--- config.mk ---
export PLATFORM = ihp-sg13g2
export DESIGN_NAME = order_25d_merge_flat
export DESIGN_NICKNAME = d
export VERILOG_FILES = /design/src/rtl/order_25d_merge_if.sv /design/src/rtl/order_25d_merge.sv /design/src/flat_wrapper.sv
export SDC_FILE = /design/constraint.sdc
export NUM_CORES = 1
export LEC_CHECK = 0
export ABC_AREA = 1
export BUFFER_PORTS_ARGS = -buffer_cell sg13g2_buf_4
export CAP_MARGIN = 0
export CORE_UTILIZATION = 45
export DETAILED_ROUTE_END_ITERATION = 8
export MAX_ROUTING_LAYER = Metal4
export PLACE_DENSITY_LB_ADDON = 0.08
export SETUP_SLACK_MARGIN = 0.5
export SYNTH_ARGS = -nofsm -noshare
export SYNTH_HDL_FRONTEND = slang
export SYNTH_SLANG_ARGS = --single-unit
--- constraint.sdc ---
create_clock -name clock -period 5.5 [get_ports clock]
set_input_delay 0.55 -clock clock [delete_from_list [all_inputs] [get_ports clock]]
set_output_delay 0.55 -clock clock [all_outputs]
set_load 0.02 [all_outputs]
--- src/rtl/order_25d_merge_if.sv ---
// Handshake bundle for order_25d_merge: 25-word frame input channel and merged-word output channel.
// The master modport is the environment; the slave modport is the merge block.
interface order_25d_merge_if #(
   parameter int DSIZE = 8
);
   logic             in_valid;
   logic             in_ready;
   logic [DSIZE-1:0] id00, id01, id02, id03, id04, id05, id06, id07, id08, id09,
                     id10, id11, id12, id13, id14, id15, id16, id17, id18, id19,
                     id20, id21, id22, id23, id24;
   logic [DSIZE-1:0] od;
   logic             out_valid;
   logic             out_ready;
   logic [4:0]       out_idx;
   logic             out_last;

   modport master (
      output in_valid, out_ready,
      output id00, id01, id02, id03, id04, id05, id06, id07, id08, id09,
             id10, id11, id12, id13, id14, id15, id16, id17, id18, id19,
             id20, id21, id22, id23, id24,
      input  in_ready, od, out_valid, out_idx, out_last
   );

   modport slave (
      input  in_valid, out_ready,
      input  id00, id01, id02, id03, id04, id05, id06, id07, id08, id09,
             id10, id11, id12, id13, id14, id15, id16, id17, id18, id19,
             id20, id21, id22, id23, id24,
      output in_ready, od, out_valid, out_idx, out_last
   );
endinterface

--- src/rtl/order_25d_merge.sv ---
// Merges six ascending 4-word groups plus one singleton into a 25-beat ranked stream.
// Define ORDER_25D_MEDIAN_EN to emit only the rank-12 beat (median) instead of the full stream.
module order_25d_merge #(
   parameter int DSIZE = 8
) (
   input logic            clock,
   input logic            rst,
   order_25d_merge_if.slave bus
);
   localparam logic [1:0] IDLE  = 2'd0;
   localparam logic [1:0] MERGE = 2'd1;
   localparam logic [1:0] DRAIN = 2'd2;

   localparam logic [2:0] SEL_SINGLE = 3'd6;
   localparam logic [2:0] SEL_NONE   = 3'd7;

   logic [1:0]                  state_q, state_d;
   logic [5:0][3:0][DSIZE-1:0]  grp_q;
   logic [DSIZE-1:0]            single_q;
   logic [5:0][2:0]             ptr_q, ptr_d;
   logic                        single_done_q, single_done_d;
   logic [4:0]                  rank_q, rank_d;
   logic [DSIZE-1:0]            od_q, od_d;
   logic [4:0]                  idx_q, idx_d;
   logic                        last_q, last_d;
   logic                        valid_q, valid_d;

   logic [24:0][DSIZE-1:0]      frame_in;
   logic                        capture;
   logic                        load;
   logic                        best_found;
   logic [DSIZE-1:0]            best_val;
   logic [2:0]                  best_sel;

   assign frame_in = {bus.id24, bus.id23, bus.id22, bus.id21, bus.id20,
                      bus.id19, bus.id18, bus.id17, bus.id16, bus.id15,
                      bus.id14, bus.id13, bus.id12, bus.id11, bus.id10,
                      bus.id09, bus.id08, bus.id07, bus.id06, bus.id05,
                      bus.id04, bus.id03, bus.id02, bus.id01, bus.id00};

   assign capture = (state_q == IDLE) && bus.in_valid && !rst;
   assign load    = (state_q == MERGE) && (!valid_q || bus.out_ready);

   // NOTE: frame storage carries no reset; capture rewrites every word before any is read.
   always_ff @(posedge clock) begin
      if (capture) begin
         grp_q    <= frame_in[23:0];
         single_q <= frame_in[24];
      end
   end

   // Strict less-than keeps the lowest group on ties; the singleton only wins when strictly smaller.
   always_comb begin
      best_found = 1'b0;
      best_val   = '0;
      best_sel   = SEL_NONE;
      for (int g = 0; g < 6; g++) begin
         if (ptr_q[g] != 3'd4 &&
             (!best_found || grp_q[g][ptr_q[g][1:0]] < best_val)) begin
            best_found = 1'b1;
            best_val   = grp_q[g][ptr_q[g][1:0]];
            best_sel   = 3'(g);
         end
      end
      if (!single_done_q && (!best_found || single_q < best_val)) begin
         best_found = 1'b1;
         best_val   = single_q;
         best_sel   = SEL_SINGLE;
      end
   end

   // NOTE: every next-state signal takes its hold value first, so no path through the case infers a latch.
   always_comb begin
      state_d       = state_q;
      ptr_d         = ptr_q;
      single_done_d = single_done_q;
      rank_d        = rank_q;
      od_d          = od_q;
      idx_d         = idx_q;
      last_d        = last_q;
      valid_d       = valid_q;
      case (state_q)
         IDLE: begin
            if (capture) begin
               state_d       = MERGE;
               ptr_d         = '0;
               single_done_d = 1'b0;
               rank_d        = '0;
            end
         end
         MERGE: begin
            if (load) begin
               if (best_sel == SEL_SINGLE) begin
                  single_done_d = 1'b1;
               end else if (best_sel != SEL_NONE) begin
                  ptr_d[best_sel] = ptr_q[best_sel] + 3'd1;
               end
               rank_d = rank_q + 5'd1;
`ifdef ORDER_25D_MEDIAN_EN
               // Lower ranks are consumed silently; only the median becomes visible.
               if (rank_q == 5'd12) begin
                  valid_d = 1'b1;
                  od_d    = best_val;
                  idx_d   = rank_q;
                  last_d  = 1'b1;
                  state_d = DRAIN;
               end
`else
               valid_d = 1'b1;
               od_d    = best_val;
               idx_d   = rank_q;
               last_d  = (rank_q == 5'd24);
               if (rank_q == 5'd24) begin
                  state_d = DRAIN;
               end
`endif
            end
         end
         DRAIN: begin
            if (bus.out_ready) begin
               valid_d = 1'b0;
               last_d  = 1'b0;
               state_d = IDLE;
            end
         end
         default: state_d = IDLE;
      endcase
   end

   // NOTE: registers use non-blocking assignments so every flop samples pre-edge values.
   always_ff @(posedge clock) begin
      if (rst) begin
         state_q       <= IDLE;
         ptr_q         <= '0;
         single_done_q <= 1'b0;
         rank_q        <= '0;
         od_q          <= '0;
         idx_q         <= '0;
         last_q        <= 1'b0;
         valid_q       <= 1'b0;
      end else begin
         state_q       <= state_d;
         ptr_q         <= ptr_d;
         single_done_q <= single_done_d;
         rank_q        <= rank_d;
         od_q          <= od_d;
         idx_q         <= idx_d;
         last_q        <= last_d;
         valid_q       <= valid_d;
      end
   end

   assign bus.in_ready  = (state_q == IDLE);
   assign bus.od        = od_q;
   assign bus.out_idx   = idx_q;
   assign bus.out_last  = last_q;
   assign bus.out_valid = valid_q;
endmodule

--- src/flat_wrapper.sv ---
// flat-port wrapper written by rule: the top's interface ports become plain ports
module order_25d_merge_flat 
#(
   parameter int DSIZE = 8
)
  (clock, rst, bus_in_valid, bus_out_ready, bus_id00, bus_id01, bus_id02, bus_id03, bus_id04, bus_id05, bus_id06, bus_id07, bus_id08, bus_id09, bus_id10, bus_id11, bus_id12, bus_id13, bus_id14, bus_id15, bus_id16, bus_id17, bus_id18, bus_id19, bus_id20, bus_id21, bus_id22, bus_id23, bus_id24, bus_in_ready, bus_od, bus_out_valid, bus_out_idx, bus_out_last);
  order_25d_merge_if #(.DSIZE(DSIZE)) bus_i ();
  input logic clock;
  input logic rst;
  input wire logic [$bits(bus_i.in_valid)-1:0] bus_in_valid;
  input wire logic [$bits(bus_i.out_ready)-1:0] bus_out_ready;
  input wire logic [$bits(bus_i.id00)-1:0] bus_id00;
  input wire logic [$bits(bus_i.id01)-1:0] bus_id01;
  input wire logic [$bits(bus_i.id02)-1:0] bus_id02;
  input wire logic [$bits(bus_i.id03)-1:0] bus_id03;
  input wire logic [$bits(bus_i.id04)-1:0] bus_id04;
  input wire logic [$bits(bus_i.id05)-1:0] bus_id05;
  input wire logic [$bits(bus_i.id06)-1:0] bus_id06;
  input wire logic [$bits(bus_i.id07)-1:0] bus_id07;
  input wire logic [$bits(bus_i.id08)-1:0] bus_id08;
  input wire logic [$bits(bus_i.id09)-1:0] bus_id09;
  input wire logic [$bits(bus_i.id10)-1:0] bus_id10;
  input wire logic [$bits(bus_i.id11)-1:0] bus_id11;
  input wire logic [$bits(bus_i.id12)-1:0] bus_id12;
  input wire logic [$bits(bus_i.id13)-1:0] bus_id13;
  input wire logic [$bits(bus_i.id14)-1:0] bus_id14;
  input wire logic [$bits(bus_i.id15)-1:0] bus_id15;
  input wire logic [$bits(bus_i.id16)-1:0] bus_id16;
  input wire logic [$bits(bus_i.id17)-1:0] bus_id17;
  input wire logic [$bits(bus_i.id18)-1:0] bus_id18;
  input wire logic [$bits(bus_i.id19)-1:0] bus_id19;
  input wire logic [$bits(bus_i.id20)-1:0] bus_id20;
  input wire logic [$bits(bus_i.id21)-1:0] bus_id21;
  input wire logic [$bits(bus_i.id22)-1:0] bus_id22;
  input wire logic [$bits(bus_i.id23)-1:0] bus_id23;
  input wire logic [$bits(bus_i.id24)-1:0] bus_id24;
  output wire logic [$bits(bus_i.in_ready)-1:0] bus_in_ready;
  output wire logic [$bits(bus_i.od)-1:0] bus_od;
  output wire logic [$bits(bus_i.out_valid)-1:0] bus_out_valid;
  output wire logic [$bits(bus_i.out_idx)-1:0] bus_out_idx;
  output wire logic [$bits(bus_i.out_last)-1:0] bus_out_last;
  assign bus_i.in_valid = bus_in_valid;
  assign bus_i.out_ready = bus_out_ready;
  assign bus_i.id00 = bus_id00;
  assign bus_i.id01 = bus_id01;
  assign bus_i.id02 = bus_id02;
  assign bus_i.id03 = bus_id03;
  assign bus_i.id04 = bus_id04;
  assign bus_i.id05 = bus_id05;
  assign bus_i.id06 = bus_id06;
  assign bus_i.id07 = bus_id07;
  assign bus_i.id08 = bus_id08;
  assign bus_i.id09 = bus_id09;
  assign bus_i.id10 = bus_id10;
  assign bus_i.id11 = bus_id11;
  assign bus_i.id12 = bus_id12;
  assign bus_i.id13 = bus_id13;
  assign bus_i.id14 = bus_id14;
  assign bus_i.id15 = bus_id15;
  assign bus_i.id16 = bus_id16;
  assign bus_i.id17 = bus_id17;
  assign bus_i.id18 = bus_id18;
  assign bus_i.id19 = bus_id19;
  assign bus_i.id20 = bus_id20;
  assign bus_i.id21 = bus_id21;
  assign bus_i.id22 = bus_id22;
  assign bus_i.id23 = bus_id23;
  assign bus_i.id24 = bus_id24;
  assign bus_in_ready = bus_i.in_ready;
  assign bus_od = bus_i.od;
  assign bus_out_valid = bus_i.out_valid;
  assign bus_out_idx = bus_i.out_idx;
  assign bus_out_last = bus_i.out_last;
  order_25d_merge #(.DSIZE(DSIZE)) u_core (.clock(clock), .rst(rst), .bus(bus_i));
endmodule
--- ihp-sg13g2_excerpts/config.mk ---
# Excerpt of ihp-sg13g2/config.mk
# The design's config.mk overrides what is set with ?=.
export DONT_USE_CELLS += \
sg13g2_lgcp_1 \
sg13g2_sighold \
sg13g2_slgcp_1 \
sg13g2_dfrbp_2
export CORE_MARGIN ?= 17.5
export PLACE_DENSITY ?= 0.65
export MIN_ROUTING_LAYER    ?= Metal2
export MAX_ROUTING_LAYER    ?= Metal5
--- ihp-sg13g2_excerpts/tech.lef ---
# Excerpt of ihp-sg13g2/lef/sg13g2_tech.lef
LAYER Metal2
  TYPE ROUTING ;
  DIRECTION VERTICAL ;
  PITCH 0.48 ;
  WIDTH 0.20 ;
END Metal2
LAYER Metal3
  TYPE ROUTING ;
  DIRECTION HORIZONTAL ;
  PITCH 0.42 ;
  WIDTH 0.20 ;
END Metal3
LAYER Metal4
  TYPE ROUTING ;
  DIRECTION VERTICAL ;
  PITCH 0.48 ;
  WIDTH 0.20 ;
END Metal4
LAYER Metal5
  TYPE ROUTING ;
  DIRECTION HORIZONTAL ;
  PITCH 0.42 ;
  WIDTH 0.20 ;
END Metal5
# Excerpt of ihp-sg13g2/lef/sg13g2_stdcell.lef
SITE CoreSite
  CLASS CORE ;
  SIZE 0.48 BY 3.78 ;
END CoreSite
--- ihp-sg13g2_excerpts/setRC.tcl ---
# Excerpt of ihp-sg13g2/setRC.tcl
# kohm/um and pF/um, for estimates until the routed wires are extracted.
set_layer_rc -layer Metal2 -resistance 2.53519E-03 -capacitance 1.69121E-04
set_layer_rc -layer Metal3 -resistance 1.54329E-03 -capacitance 1.82832E-04
set_layer_rc -layer Metal4 -resistance 6.31424E-04 -capacitance 1.66454E-04
set_layer_rc -layer Metal5 -resistance 6.84051E-04 -capacitance 8.57431E-05
set_wire_rc -signal -resistance 2.07259E-03 -capacitance 1.73072E-04
set_wire_rc -clock -resistance 2.48603E-03 -capacitance 1.44812E-04
--- ihp-sg13g2_excerpts/cells.lib ---
/* An excerpt, not the whole library; the values are those that the flow read. Cells: for some kinds
   of gate, the type with the most instances after synthesis of the first run. It also covers part
   of the worst setup path after synthesis of the first run. Delay tables are given for some arcs of
   that path. Other cells, attributes and tables are omitted. */
/* ihp-sg13g2/lib/sg13g2_stdcell_typ_1p20V_25C.lib */
library (sg13g2_stdcell_typ_1p20V_25C) {
  delay_model : table_lookup;
  capacitive_load_unit (1,pf);
  leakage_power_unit : "1pW";
  time_unit : "1ns";
  voltage_unit : "1V";
  nom_temperature : 25;
  nom_voltage : 1.2;
  operating_conditions (sg13g2_stdcell_typ_1p20V_25C) {
    process : 1;
    temperature : 25;
    voltage : 1.2;
  }
  lu_table_template (TIMING_DELAY_7x7ds1) {
    variable_1 : input_net_transition;
    variable_2 : total_output_net_capacitance;
  }
  cell (sg13g2_a21oi_1) {
    area : 9.072;
    cell_leakage_power : 114.477;
    pin (Y) {
      direction : "output";
      function : "!((A1*A2)+B1)";
    }
    pin (A1) {
      direction : "input";
      capacitance : 0.00301392;
    }
    pin (A2) {
      direction : "input";
      capacitance : 0.00304949;
    }
    pin (B1) {
      direction : "input";
      capacitance : 0.00287829;
    }
  }
  cell (sg13g2_dfrbpq_1) {
    area : 48.9888;
    cell_leakage_power : 510.516;
    pin (Q) {
      direction : "output";
      function : "IQ";
    }
    pin (CLK) {
      direction : "input";
      capacitance : 0.00276968;
    }
    pin (D) {
      direction : "input";
      capacitance : 0.00141962;
    }
    pin (RESET_B) {
      direction : "input";
      capacitance : 0.00508666;
    }
    ff (IQ,IQN) {
      clear : "RESET_B'";
      clocked_on : "CLK";
      next_state : "D";
    }
  }
  cell (sg13g2_inv_1) {
    area : 5.4432;
    cell_leakage_power : 63.0032;
    pin (Y) {
      direction : "output";
      function : "!(A)";
    }
    pin (A) {
      direction : "input";
      capacitance : 0.00286745;
    }
  }
  cell (sg13g2_mux2_1) {
    area : 18.144;
    cell_leakage_power : 246.339;
    pin (X) {
      direction : "output";
      function : "(!S*A0)+(S*A1)";
    }
    pin (A0) {
      direction : "input";
      capacitance : 0.00278055;
    }
    pin (A1) {
      direction : "input";
      capacitance : 0.00288461;
    }
    pin (S) {
      direction : "input";
      capacitance : 0.00505031;
    }
  }
  cell (sg13g2_nand2_1) {
    area : 7.2576;
    cell_leakage_power : 81.2456;
    pin (Y) {
      direction : "output";
      function : "!(A*B)";
    }
    pin (A) {
      direction : "input";
      capacitance : 0.00288593;
    }
    pin (B) {
      direction : "input";
      capacitance : 0.00297812;
    }
  }
  cell (sg13g2_nand3_1) {
    area : 9.072;
    pin (Y) {
      direction : "output";
      function : "!(A*B*C)";
      timing () {
        related_pin : "A";
        timing_sense : negative_unate;
        timing_type : combinational;
        cell_rise (TIMING_DELAY_7x7ds1) {
          index_1 ("0.0186, 0.0966, 0.174, 0.3294, 0.6408, 1.263, 2.5074");
          index_2 ("0.001, 0.0234, 0.039, 0.0648, 0.108, 0.18, 0.3");
          values ( \
            "0.0256186, 0.0893872, 0.132626, 0.204086, 0.323584, 0.523091, 0.854981", \
            "0.0492942, 0.132368, 0.176997, 0.248766, 0.368561, 0.568178, 0.900278", \
            "0.0610425, 0.166523, 0.216295, 0.290763, 0.410918, 0.610094, 0.942383", \
            "0.0764684, 0.219743, 0.282208, 0.3685, 0.496372, 0.6983, 1.03041", \
            "0.093772, 0.296743, 0.380926, 0.493789, 0.64748, 0.868578, 1.20932", \
            "0.109851, 0.394886, 0.516224, 0.669968, 0.874703, 1.14801, 1.53438", \
            "0.116703, 0.512206, 0.685813, 0.909425, 1.19502, 1.56868, 2.06045" \
          );
        }
      }
    }
    pin (A) {
      direction : "input";
      capacitance : 0.00287977;
    }
    pin (B) {
      direction : "input";
      capacitance : 0.00300949;
    }
    pin (C) {
      direction : "input";
      capacitance : 0.00297917;
    }
  }
  cell (sg13g2_nor2_1) {
    area : 7.2576;
    pin (Y) {
      direction : "output";
      function : "!(A+B)";
      timing () {
        related_pin : "B";
        timing_sense : negative_unate;
        timing_type : combinational;
        cell_rise (TIMING_DELAY_7x7ds1) {
          index_1 ("0.0186, 0.0966, 0.174, 0.3294, 0.6408, 1.263, 2.5074");
          index_2 ("0.001, 0.0234, 0.039, 0.0648, 0.108, 0.18, 0.3");
          values ( \
            "0.0354437, 0.167884, 0.257977, 0.406183, 0.654438, 1.06774, 1.75696", \
            "0.0583183, 0.203188, 0.293381, 0.442158, 0.690831, 1.10461, 1.79402", \
            "0.0706742, 0.236449, 0.327929, 0.476635, 0.725244, 1.14, 1.82824", \
            "0.0875366, 0.294866, 0.395804, 0.54924, 0.798443, 1.21217, 1.90141", \
            "0.110238, 0.382659, 0.507416, 0.682432, 0.944948, 1.36212, 2.05097", \
            "0.139966, 0.503209, 0.664244, 0.885028, 1.19355, 1.64636, 2.34522", \
            "0.178398, 0.659607, 0.878351, 1.16965, 1.5666, 2.11326, 2.89652" \
          );
        }
      }
    }
    pin (A) {
      direction : "input";
      capacitance : 0.00304068;
    }
    pin (B) {
      direction : "input";
      capacitance : 0.00291906;
    }
  }
}
# Cells and area after synthesis of the first run, for the excerpt's cell types
synth_cell_usage:
  columns: ["cell_type", "n", "area_um2"]
  rows:
  - ["nand2_1", 258, 1872.5]
  - ["dfrbpq_1", 241, 11806.3]
  - ["a21oi_1", 159, 1442.4]
  - ["inv_1", 145, 789.3]
  - ["mux2_1", 144, 2612.7]
  - ["nor2_1", 125, 907.2]
  - ["nand3_1", 87, 789.3]
  - ["types not in the excerpt (24)", 302, 3087.2]
  - ["total", 1461, 23306.9]

# Worst setup path after synthesis of the first run, arc by arc
# OpenSTA, ideal clock, no wires.
synth_launch:
  path_type: "reg-to-reg"
  launch_clock_arrival_ns: 0.0000
synth_arcs:
  columns: ["cell_type", "arc", "edge_in_out", "input_slew_ns", "fanout", "load_pF", "arc_delay_ns", "out_arrival_ns"]
  rows:
  - ["dfrbpq_1", "CLK to Q", "rise to fall", 0.0000, 1, 0.0084, 0.1635, 0.1635]
  - ["buf_8", "A to X", "fall to fall", 0.0358, 5, 0.0398, 0.0849, 0.2484]
  - ["buf_16", "A to X", "fall to fall", 0.0308, 10, 0.0430, 0.0764, 0.3248]
  - ["buf_16", "A to X", "fall to fall", 0.0244, 10, 0.0311, 0.0712, 0.3961]
  - ["o21ai_1", "A1 to Y", "fall to rise", 0.0220, 1, 0.0029, 0.0816, 0.4776]
  - ["nand2_1", "A to Y", "rise to fall", 0.0669, 1, 0.0028, 0.0530, 0.5306]
  - ["nand2_1", "A to Y", "fall to rise", 0.0380, 1, 0.0057, 0.0425, 0.5731]
  - ["nand2_2", "A to Y", "rise to fall", 0.0397, 3, 0.0087, 0.0512, 0.6243]
  - ["a22oi_1", "B2 to Y", "fall to rise", 0.0417, 1, 0.0031, 0.0697, 0.6940]
  - ["nand2_1", "B to Y", "rise to fall", 0.0692, 1, 0.0028, 0.0594, 0.7533]
  - ["nand2_1", "A to Y", "fall to rise", 0.0343, 1, 0.0057, 0.0413, 0.7946]
  - ["nand2_2", "A to Y", "rise to fall", 0.0376, 1, 0.0055, 0.0432, 0.8378]
  - ["[58 not listed]", null, null, null, null, null, null, null]
  - ["nand2_2", "A to Y", "fall to rise", 0.0366, 1, 0.0057, 0.0320, 4.1671]
  - ["nand2_2", "A to Y", "rise to fall", 0.0341, 3, 0.0141, 0.0618, 4.2289]
  - ["buf_8", "A to X", "fall to fall", 0.0558, 10, 0.0293, 0.0908, 4.3197]
  - ["nand3_1", "A to Y", "fall to rise", 0.0277, 1, 0.0039, 0.0368, 4.3565]
  - ["buf_4", "A to X", "rise to rise", 0.0420, 7, 0.0264, 0.1042, 4.4607]
  - ["nor3_2", "C to Y", "rise to fall", 0.0440, 1, 0.0028, 0.0314, 4.4921]
  - ["nor2_1", "B to Y", "fall to rise", 0.0389, 1, 0.0031, 0.0542, 4.5463]
  - ["nand3_1", "B to Y", "rise to fall", 0.0484, 3, 0.0140, 0.1433, 4.6897]
  - ["nand3_1", "B to Y", "fall to rise", 0.1390, 1, 0.0039, 0.0768, 4.7665]
  - ["buf_4", "A to X", "rise to rise", 0.0559, 6, 0.0187, 0.1054, 4.8719]
  - ["nand3_1", "B to Y", "rise to fall", 0.0373, 1, 0.0059, 0.0894, 4.9613]
  - ["a21oi_2", "A1 to Y", "fall to rise", 0.0782, 1, 0.0014, 0.0627, 5.0240]
synth_capture:
  t_arrival_ns: 5.0240
  required_time_ns: 5.3742
  setup_slack_ns: 0.3502

==> results of run 1 <==
cell type report:
| type | instances | share of cell area |
|---|---|---|
| inverters | 154 | 0.02805 |
| tie cells | 241 | 0.05610 |
| flip-flops and latches | 241 | 0.3788 |
| clock buffers | 42 | 0.05482 |
| repair buffers | 414 | 0.1596 |
| clock inverters | 1 | 0.0001746 |
| multi-input cells | 989 | 0.3225 |
layout by cell type, fill, tap and decap left out, types with 28 or more instances in the layout:
cell / instances
a21oi_1: 153
nand3_1: 87
buf_8: 28
o21ai_1: 99
nand2_2: 79
buf_4: 225
inv_1: 145
mux2_1: 144
nor2_1: 113
tiehi: 241
dfrbpq_1: 238
buf_1: 155
nand2_1: 214
buf_16: 33
metrics by stage:
step           instance area [um^2]  hold slack, ns
2_1_floorplan                 25070          0.2688
3_3_place_gp                  28720          0.2836
3_5_place_dp                  28720          0.2869
4_1_cts                       30680          0.2946
5_1_grt                       31180          0.3029
6_report                      31180          0.2898
routing by layer:
metal	vias up	track usage	share of wire
Metal5	-	-	0
Metal4	0	0.002127	0.028
Metal3	194	0.1463	0.43
Metal2	4716	0.2302	0.54
Metal1	6023	-	-
tightest hold or removal path, cell delays in order (launching register included):
cell and delay, ns:
dfrbpq_1 0.16, inv_1 0.04, a21oi_1 0.05
cell families after synthesis:
family,synth area share
compound gates,0.1167
mux,0.1121
buf+inv,0.07396
flops,0.5066
simple gates,0.1904
other cells,0.0003114
flip-flops by register name (all words and copies together) (netlist names):
name and count:
u_core.ptr_q 18, u_core.rank_q 5, u_core.state_q 2, u_core.single_q 8
u_core.bus.out_idx 5, u_core.bus.out_valid 1, u_core.single_done_q 1, u_core.grp_q 192
u_core.bus.od 8, u_core.bus.out_last 1
path summary, 6_finish.rpt:
| path | end | slack [ns] | cells after the start | startpoint |
|---|---|---|---|---|
| setup / recovery | u_core.ptr_q[17] | -0.42 | 84 | u_core.ptr_q[0] |
| hold / removal | u_core.grp_q[122] | 0.29 | 2 | u_core.grp_q[122] |
| setup reg to reg | u_core.ptr_q[17] | -0.42 | 84 | u_core.ptr_q[0] |
| hold reg to reg | u_core.grp_q[122] | 0.29 | 2 | u_core.grp_q[122] |
power breakdown:
part	total, W	switching [W]	internal [W]
combinational	0.00213	0.00118	0.000942
sequential	0.00278	0.0000902	0.00269
clock	0.00151	0.000522	0.000991
what timing repair did:
| action | CTS | global route |
|---|---|---|
| cloned | 0 | 0 |
| setup buffers | 12 | 19 |
| pin swaps | 17 | 38 |
| setup endpoints to repair | 27 | 27 |
| resized for setup | 31 | 74 |
==> reports/qor.log, run 1 <==
qor: timing.rsz_0062_raised_after_global_routing yes
qor: timing.worst-slew-pin-transition 0.2878 ns
qor: yosys.cells_after_synthesis 1461
qor: yosys.synth.area.top_cells dfrbpq_1 (51%), mux2_1 (11%), nand2_1 (8.0%)
qor: setup_path.cp.required 5.65 ns
qor: layout.seqCellArea 0.01181 mm^2
qor: layout.multiInputGateArea 0.01006 mm^2
qor: setup_path.worstPathMaxFanout 8
qor: layout.synthToLayoutAreaGrowth 33.78%
qor: clock_tree.htreeDepth 3
qor: placed_design.port_buffers 219
qor: grt.first_pass_grt_wire_length 75.68 mm
qor: timing.fmax 168.9 MHz
qor: yosys.dominantRegCellSynth dfrbpq_1
qor: yosys.syn_avg_cell_area 15.95 um^2
qor: layout.post_route_cells_drive_above_1_share 0.2075
qor: timing.hold_viol_final 0
qor: clock_tree.max-clock-path-buffers 3
qor: timing.max-slew-margin-rel 0.8852
qor: power_and_ir_drop.ir_worst_vdd 35050 uV
qor: route.drc 0
qor: setup_path.critPathArrivalTime 6.07 ns
qor: layout.fin_util 0.6158
qor: route.detail_route.wirelength.metal2 26.43 mm
qor: setup_path.cp.buffers_inverters 11
qor: power_and_ir_drop.leakagePower 1433 nW
qor: clock_tree.clk_root_buffer_cell buf_8
qor: placed_design.routability_congestion_estimate_from_global_placement 0.6634
qor: placed_design.placed_cells_incl_taps 2008
qor: timing.clock-skew-final 0.01079 ns
qor: grt.vias_in_the_first_global_route 11458
qor: route.detailroute.wirelength.metal4 1.369 mm
qor: timing.smallest_setup_slack_after_layout -0.4199 ns
qor: setup_path.critical_path.most_common_cell nand2_2
qor: route.drt-wirelength-per-cell 23.55 um
qor: setup_path.critical_path.slowest_cell dfrbpq_2
qor: setup_path.critPathMaxStageDelay 0.25 ns
qor: clock_tree.path_clk_slew 0.03 ns
qor: clock_tree.ctsHoldBuffers 0
qor: yosys.netlist-cell-type-count 31
qor: layout.num-fill-cells 2647
qor: yosys.netlist_area 0.02331 mm^2
qor: timing.setup-tns-final -7.081 ns
qor: outcome.status finished, violations left
qor: placed_design.post-place-ws -0.3624 ns
qor: grt.grt_antenna_before_repair 0
qor: clock_tree.tritoncts built
qor: yosys.post-synth-top-area-fraction 0.5066
qor: setup_path.cpLargestDelayFamily simple AND/OR/NAND/NOR gates
qor: die.core_area 0.05063 mm^2
qor: run.drv_cap 0
qor: route.routed-via-count 10933
qor: die.overall_die_height 262.6 um
qor: grt.grt_max_degree 9
qor: timing.drv_fanout 0
qor: layout.number_of_cells_in_the_finished_layout_apart_from_fillers 2082
qor: die.design.portCount 220
qor: grt.overflow 0
qor: yosys.synth.largest_area_cell dfrbpq_1
qor: clock_tree.cts_made_buffers 40
qor: route.metal3WireLength 21.23 mm
qor: timing.share_of_the_clock_period_used_by_the_worst_path_after_layout 1.076
qor: die.die_width 262.6 um
qor: outcome.failed_checks setup timing
qor: layout.finalNetCount 2285
qor: timing.finalSetupViolCount 22
qor: clock_tree.numClockSinks 241
qor: setup_path.critical_path.endpoint_type flip-flop
qor: yosys.post_synthesis_sequential_area_ratio 0.5066
qor: power_and_ir_drop.power.density 205.9 mW/mm^2
qor: die.floorplan.initialDensity 0.4603
qor: route.postRouteAntennaNets 0
qor: die.nWellTaps 0
qor: route.route.detailed.vias_per_inst 5.251
qor: setup_path.startpoint_type flip-flop
qor: die.row_count 59
qor: route.routed_wl 49.03 mm
qor: yosys.synth.ff_latch_count 241
qor: yosys.synth.cells.most_frequent nand2_1 (258), dfrbpq_1 (241), a21oi_1 (159)
qor: placed_design.detailedPlacementHpwl 39.80 mm
qor: setup_path.setup_cp_type flip-flop to flip-flop
qor: layout.num_antenna_cells 0
qor: clock_tree.worstSkewPairLatency 0.30 ns
qor: yosys.synthesis.yosys.warnings 1
qor: timing.min_period 5.920 ns
qor: hold_path.hold_class flip-flop to flip-flop
qor: timing.number_of_max_slew_violations_in_the_final_report 0
qor: yosys.synth.most_common_cell nand2_1
qor: route.drtPass1Iterations 5
qor: grt.grt_overall_usage 0.1279
qor: die.design.die.area 0.06895 mm^2
qor: route.drt_iter0_markers 430
qor: power_and_ir_drop.finalPower 0.006419 W
Note: power is estimated with default switching activity, not from simulation.
==> run 2, diff against run 1 <==
--- a/config.mk
+++ b/config.mk
@@ -7,7 +7,6 @@
 export LEC_CHECK = 0
 export ABC_AREA = 1
 export BUFFER_PORTS_ARGS = -buffer_cell sg13g2_buf_4
-export CAP_MARGIN = 0
 export CORE_UTILIZATION = 45
 export DETAILED_ROUTE_END_ITERATION = 8
 export MAX_ROUTING_LAYER = Metal4
==> constraint.sdc (replaced) <==
create_clock -name clock -period 6 [get_ports clock]
set_input_delay 0.6 -clock clock [delete_from_list [all_inputs] [get_ports clock]]
set_output_delay 0.6 -clock clock [all_outputs]
set_load 0.02 [all_outputs]
==> reports/qor.log, run 2 (synthesized netlist as in run 1, its figures left out) <==
qor: timing.clock-skew-final 0.007720 ns
qor: clock_tree.numClockSinks 241
qor: setup_path.cp.required 6.16 ns
qor: setup_path.worstPathMaxFanout 8
qor: die.row_count 59
qor: power_and_ir_drop.ir_worst_vdd 15870 uV
qor: setup_path.critical_path.slowest_cell dfrbpq_2
qor: grt.first_pass_grt_wire_length 78.08 mm
qor: placed_design.placed_cells_incl_taps 1951
qor: setup_path.setup_cp_type flip-flop to flip-flop
qor: layout.finalNetCount 2326
qor: placed_design.port_buffers 219
qor: setup_path.critPathArrivalTime 6.41 ns
qor: clock_tree.worstSkewPairLatency 0.30 ns
qor: layout.synthToLayoutAreaGrowth 34.46%
qor: route.postRouteAntennaNets 0
qor: clock_tree.cts_made_buffers 40
qor: die.overall_die_height 262.6 um
qor: die.nWellTaps 0
qor: setup_path.r2r_start u_core.ptr_q[0]
qor: placed_design.dpl_cell_area 0.02823 mm^2
qor: route.routed-via-count 11271
qor: timing.drv_fanout 0
qor: die.design.die.area 0.06895 mm^2
qor: route.drtPass1Iterations 5
qor: die.die_width 262.6 um
qor: timing.hold_viol_final 0
qor: power_and_ir_drop.power.density 194.0 mW/mm^2
qor: timing.setup-tns-final -2.535 ns
qor: clock_tree.tritoncts built
qor: run.drv_cap 0
qor: layout.final_common_cell tiehi
qor: timing.number_of_max_slew_violations_in_the_final_report 0
qor: die.design.portCount 220
qor: hold_path.hold_class flip-flop to flip-flop
qor: route.drt-wirelength-per-cell 23.94 um
qor: route.drc 0
qor: layout.num_antenna_cells 0
qor: layout.layout.cells.most_common_list tiehi (241), dfrbpq_1 (238), buf_4 (224)
qor: outcome.status finished, violations left
qor: timing.finalSetupViolCount 19
qor: timing.fmax 160.0 MHz
qor: timing.max-slew-margin-rel 0.8838
qor: setup_path.critPathMaxStageDelay 0.25 ns
qor: die.floorplan.initialDensity 0.4603
qor: route.route.detailed.vias_per_inst 5.309
qor: clock_tree.path_clk_slew 0.03 ns
qor: layout.design_area 0.03134 mm^2
qor: layout.number_of_cells_in_the_finished_layout_apart_from_fillers 2123
qor: timing.share_of_the_clock_period_used_by_the_worst_path_after_layout 1.042
qor: route.routed_wl 50.82 mm
qor: grt.vias_in_the_first_global_route 11808
qor: route.drt_iter0_markers 462
qor: die.core_area 0.05063 mm^2
qor: setup_path.setup.worst_path.start u_core.ptr_q[0]
qor: clock_tree.htreeDepth 3
qor: setup_path.critical_path.most_common_cell nand2_2
qor: timing.fin_hold_ws 0.2910 ns
qor: outcome.failed_checks setup timing
qor: timing.smallest_setup_slack_after_layout -0.2508 ns
qor: timing.min_period 6.251 ns
qor: power_and_ir_drop.leakagePower 1406 nW
qor: layout.layout_top_registers u_core.grp_q x192, u_core.ptr_q x18
qor: placed_design.detailedPlacementHpwl 39.58 mm
qor: grt.grt_antenna_before_repair 0
qor: hold_path.min-delay-start u_core.grp_q[112]
qor: setup_path.startpoint_type flip-flop
qor: layout.fin_util 0.6189
qor: layout.largest_register_ff_count 192
qor: grt.overflow 0
qor: clock_tree.clk_root_buffer_cell buf_8
qor: timing.worst-slew-pin-transition 0.2914 ns
qor: timing.rsz_0062_raised_after_global_routing yes
qor: layout.registers.top_by_ff_count u_core.grp_q
qor: clock_tree.max-clock-path-buffers 3
qor: layout.post_route_cells_drive_above_1_share 0.2030
qor: grt.grt_max_degree 9
qor: setup_path.critical_path.endpoint_type flip-flop
qor: grt.grt_overall_usage 0.1321
qor: placed_design.routability_congestion_estimate_from_global_placement 0.6664
[run 2: cell count changes in the layout (fill, tap and decap cells not counted), moves of 2 or more]
cell	previous run	this run
nand2_2	79	76
a21oi_2	13	11
buf_8	28	20
nor2_1	113	107
nor2b_1	16	13
buf_1	155	196
nor3_2	8	4
a21oi_1	153	155
nor3_1	6	10
nor2_2	14	20
nor2b_2	1	4
buf_2	15	24
nand2_1	214	217
[run 2: report_power, final]
part / internal (W) / switching [W]
logic: 0.000953 / 0.00119
clock network: 0.000908 / 0.000479
registers: 0.00247 / 0.0000853
total: 0.00433 / 0.00175
[run 2: final timing paths]
path                            end  slack, ns  cells past startpoint
hold reg to reg   u_core.grp_q[112]       0.29                      2
setup reg to reg   u_core.bus.od[4]      -0.25                     84
hold / removal    u_core.grp_q[112]       0.29                      2
setup / recovery   u_core.bus.od[4]      -0.25                     84
[run 2: metal layers]
layer / vias to the layer above / share of wire / GRT usage / routed length (um)
Metal5: - / 0 / - / 0
Metal1: 6085 / - / - / -
Metal3: 264 / 0.43 / 0.1520 / 22000
Metal2: 4922 / 0.53 / 0.2367 / 27050
Metal4: 0 / 0.035 / 0.002377 / 1767
[run 2: area by class of cell]
cell class,count,area [um^2]
multi-input combinational,989,10040
clock inverter,1,5.443
timing repair buffer,455,5151
fill,2720,19290
inverter,154,878.2
tie,241,1749
sequential,241,11810
clock buffer,42,1709
[run 2: what timing repair did]
| action | in CTS | in global routing |
|---|---|---|
| gates resized for setup | 65 | 43 |
| endpoints found under the hold margin | 0 | 0 |
| pin swaps | 46 | 42 |
| hold buffers | 0 | 0 |
| setup endpoints to repair | 27 | 27 |
| setup buffers | 109 | 20 |
[run 2: per-stage QoR]
stage | setup slack, ns | power (W)
global placement | -0.06410 | 0.004026
floorplan | 0.8502 | 0.003681
CTS | 0.2626 | 0.005836
finish | -0.2508 | 0.006080
global route | -0.7061 | 0.006379
detailed placement | -0.3602 | 0.004052
[run 2: critical path, delay by kind of cell (launching register included)]
kind            cells  cell delay, ns
compound gates      9            1.00
simple gates       47            2.64
buf+inv            28            2.17
flops               1            0.25
==> run 3, diff against run 2 <==
--- a/config.mk
+++ b/config.mk
@@ -10,7 +10,7 @@
 export CORE_UTILIZATION = 45
 export DETAILED_ROUTE_END_ITERATION = 8
 export MAX_ROUTING_LAYER = Metal4
-export PLACE_DENSITY_LB_ADDON = 0.08
+export PLACE_DENSITY_LB_ADDON = 0.1
 export SETUP_SLACK_MARGIN = 0.5
 export SYNTH_ARGS = -nofsm -noshare
 export SYNTH_HDL_FRONTEND = slang
==> reports/qor.log, run 3 (synthesized netlist as in run 1, its figures left out) <==
qor: outcome.status finished, violations left
qor: outcome.failed_checks setup timing
qor: hold_path.hold_path_end u_core.grp_q[151]
qor: setup_path.r2r_start u_core.ptr_q[0]
qor: die.row_count 59
qor: placed_design.port_buffers 219
qor: setup_path.critical_path.most_common_cell nand2_2
qor: layout.synthToLayoutAreaGrowth 34.36%
qor: layout.largest_register_ff_count 192
qor: setup_path.critical_path.slowest_cell dfrbpq_2
qor: setup_path.setup_cp_type flip-flop to flip-flop
qor: timing.fmax 162.4 MHz
qor: hold_path.min-delay-start u_core.grp_q[151]
qor: route.routed_wl 49.92 mm
qor: die.die_width 262.6 um
qor: clock_tree.tritoncts built
qor: setup_path.critPathArrivalTime 6.32 ns
qor: route.route.detailed.vias_per_inst 5.319
qor: die.design.die.area 0.06895 mm^2
qor: layout.layout.cells.most_common_list tiehi (241), dfrbpq_1 (238), buf_4 (224)
qor: setup_path.startpoint_type flip-flop
qor: layout.finalNetCount 2304
qor: route.drc 0
qor: route.postRouteAntennaNets 0
qor: clock_tree.clk_root_buffer_cell buf_8
qor: timing.finalSetupViolCount 18
qor: grt.grt_max_degree 9
qor: setup_path.setup.worst_path.start u_core.ptr_q[0]
qor: timing.max-slew-margin-rel 0.8687
qor: layout.num_antenna_cells 0
qor: grt.grt_antenna_before_repair 0
qor: setup_path.worstPathMaxFanout 8
qor: clock_tree.path_clk_slew 0.03 ns
qor: setup_path.crit-reg2reg-capture u_core.ptr_q[5]
qor: timing.min_period 6.158 ns
qor: layout.post_route_cells_drive_above_1_share 0.2113
qor: placed_design.post-place-ws -0.3648 ns
qor: route.drt-wirelength-per-cell 23.76 um
qor: timing.share_of_the_clock_period_used_by_the_worst_path_after_layout 1.026
qor: die.overall_die_height 262.6 um
qor: hold_path.hold_class flip-flop to flip-flop
qor: timing.worst-slew-pin-transition 0.3291 ns
qor: route.drtPass1Iterations 4
qor: clock_tree.max-clock-path-buffers 3
qor: grt.grt_overall_usage 0.1294
qor: route.routed-via-count 11175
qor: die.design.portCount 220
qor: timing.clock-skew-final 0.008493 ns
qor: layout.layout_top_registers u_core.grp_q x192, u_core.ptr_q x18
qor: clock_tree.numClockSinks 241
qor: power_and_ir_drop.leakagePower 1426 nW
qor: setup_path.timing.reg2reg.worst_path_depth 83
qor: clock_tree.htreeDepth 3
qor: route.drt_iter0_markers 574
qor: run.drv_cap 0
qor: route.metal3WireLength 22.14 mm
qor: clock_tree.cts_made_buffers 40
qor: setup_path.cp.required 6.16 ns
qor: layout.number_of_cells_in_the_finished_layout_apart_from_fillers 2101
qor: setup_path.critPathMaxStageDelay 0.23 ns
qor: placed_design.placed_cells_incl_taps 1949
qor: placed_design.routability_congestion_estimate_from_global_placement 0.6607
qor: route.detailroute.wirelength.metal4 1.751 mm
qor: timing.rsz_0062_raised_after_global_routing yes
qor: hold_path.cells_on_worst_hold_path 2
qor: die.nWellTaps 0
qor: clock_tree.worstSkewPairLatency 0.29 ns
qor: timing.number_of_max_slew_violations_in_the_final_report 0
qor: layout.registers.top_by_ff_count u_core.grp_q
qor: grt.overflow 0
qor: timing.smallest_setup_slack_after_layout -0.1578 ns
qor: die.core_area 0.05063 mm^2
qor: power_and_ir_drop.ir_worst_vdd 8381 uV
qor: power_and_ir_drop.power.density 190.2 mW/mm^2
qor: timing.hold_viol_final 0
qor: timing.drv_fanout 0
qor: grt.vias_in_the_first_global_route 11535
qor: layout.final_common_cell tiehi
qor: clock_tree.ctsHoldBuffers 0
qor: die.floorplan.initialDensity 0.4603
qor: setup_path.rrSetupSlack -0.16 ns
qor: layout.num-fill-cells 2627
qor: setup_path.critical_path.endpoint_type flip-flop
qor: route.detail_route.wirelength.metal2 26.03 mm
qor: placed_design.detailedPlacementHpwl 39.37 mm
qor: grt.first_pass_grt_wire_length 76.15 mm
## run 3: changes by cell type in the layout (fill, tap and decap cells not counted), moves of 4 or more
cell / previous run / this run
a21oi_2: 11 / 16
nand2_2: 76 / 80
a21oi_1: 155 / 150
nor2_1: 107 / 112
buf_1: 196 / 169
buf_8: 20 / 26
nor2_2: 20 / 15
nand2_1: 217 / 213
## run 3: metal layers
layer	track usage	up-vias	part of all wire
Metal1	-	6039	-
Metal4	0.003628	0	0.035
Metal3	0.1508	248	0.44
Metal2	0.2279	4888	0.52
Metal5	-	-	0
## run 3: power by group
part           switching (W)  total, W  internal, W
clock               0.000481   0.00139     0.000908
sequential         0.0000818   0.00255      0.00246
combinational        0.00113   0.00202     0.000892
total                0.00169   0.00596      0.00427
## run 3: area by class of cell
type	count	area, um^2	share of cell area
tie cells	241	1749	0.05585
clock inverters	1	5.443	0.0001738
inverters	154	881.8	0.02816
flip-flops and latches	241	11810	0.3772
repair buffers	433	5088	0.1625
clock buffers	42	1709	0.05458
multi-input cells	989	10070	0.3216
## run 3: worst max-delay path by stage
stage                  endpoint  depth (start not counted)
6_report        u_core.ptr_q[5]                         83
5_1_grt         u_core.ptr_q[5]                         82
4_1_cts         u_core.ptr_q[5]                         81
3_5_place_dp    u_core.ptr_q[8]                         81
3_3_place_gp   u_core.ptr_q[11]                         82
2_1_floorplan  u_core.ptr_q[11]                         81
## run 3: worst max-delay path, delay by kind of cell (launching register included)
| family | cells | cell delay [ns] |
|---|---|---|
| AND/OR/NAND/NOR | 43 | 2.51 |
| flip-flops | 1 | 0.23 |
| AO/OA/AOI/OAI | 9 | 0.77 |
| buffers and inverters | 31 | 2.51 |
## run 3: metrics by stage
stage	util	power [W]	area (um^2)	TNS [ns]	hold slack (ns)
after floorplan	-	0.003681	25050	0	0.2688
after global placement	0.5567	0.003993	28190	-0.3994	0.2810
after detailed placement	0.5567	0.004022	28190	-4.875	0.2856
after CTS	0.6093	0.005718	30850	0	0.2931
after global routing	0.6185	0.006237	31320	-10.05	0.3067
final	0.6185	0.005958	31320	-1.973	0.2914
## run 3: repair_timing
item | 4_1_cts | 5_1_grt
endpoints found under the hold margin | 0 | 0
setup buffers | 79 | 30
pin swaps | 40 | 49
gates resized for setup | 66 | 66
endpoints found under the setup margin | 27 | 27
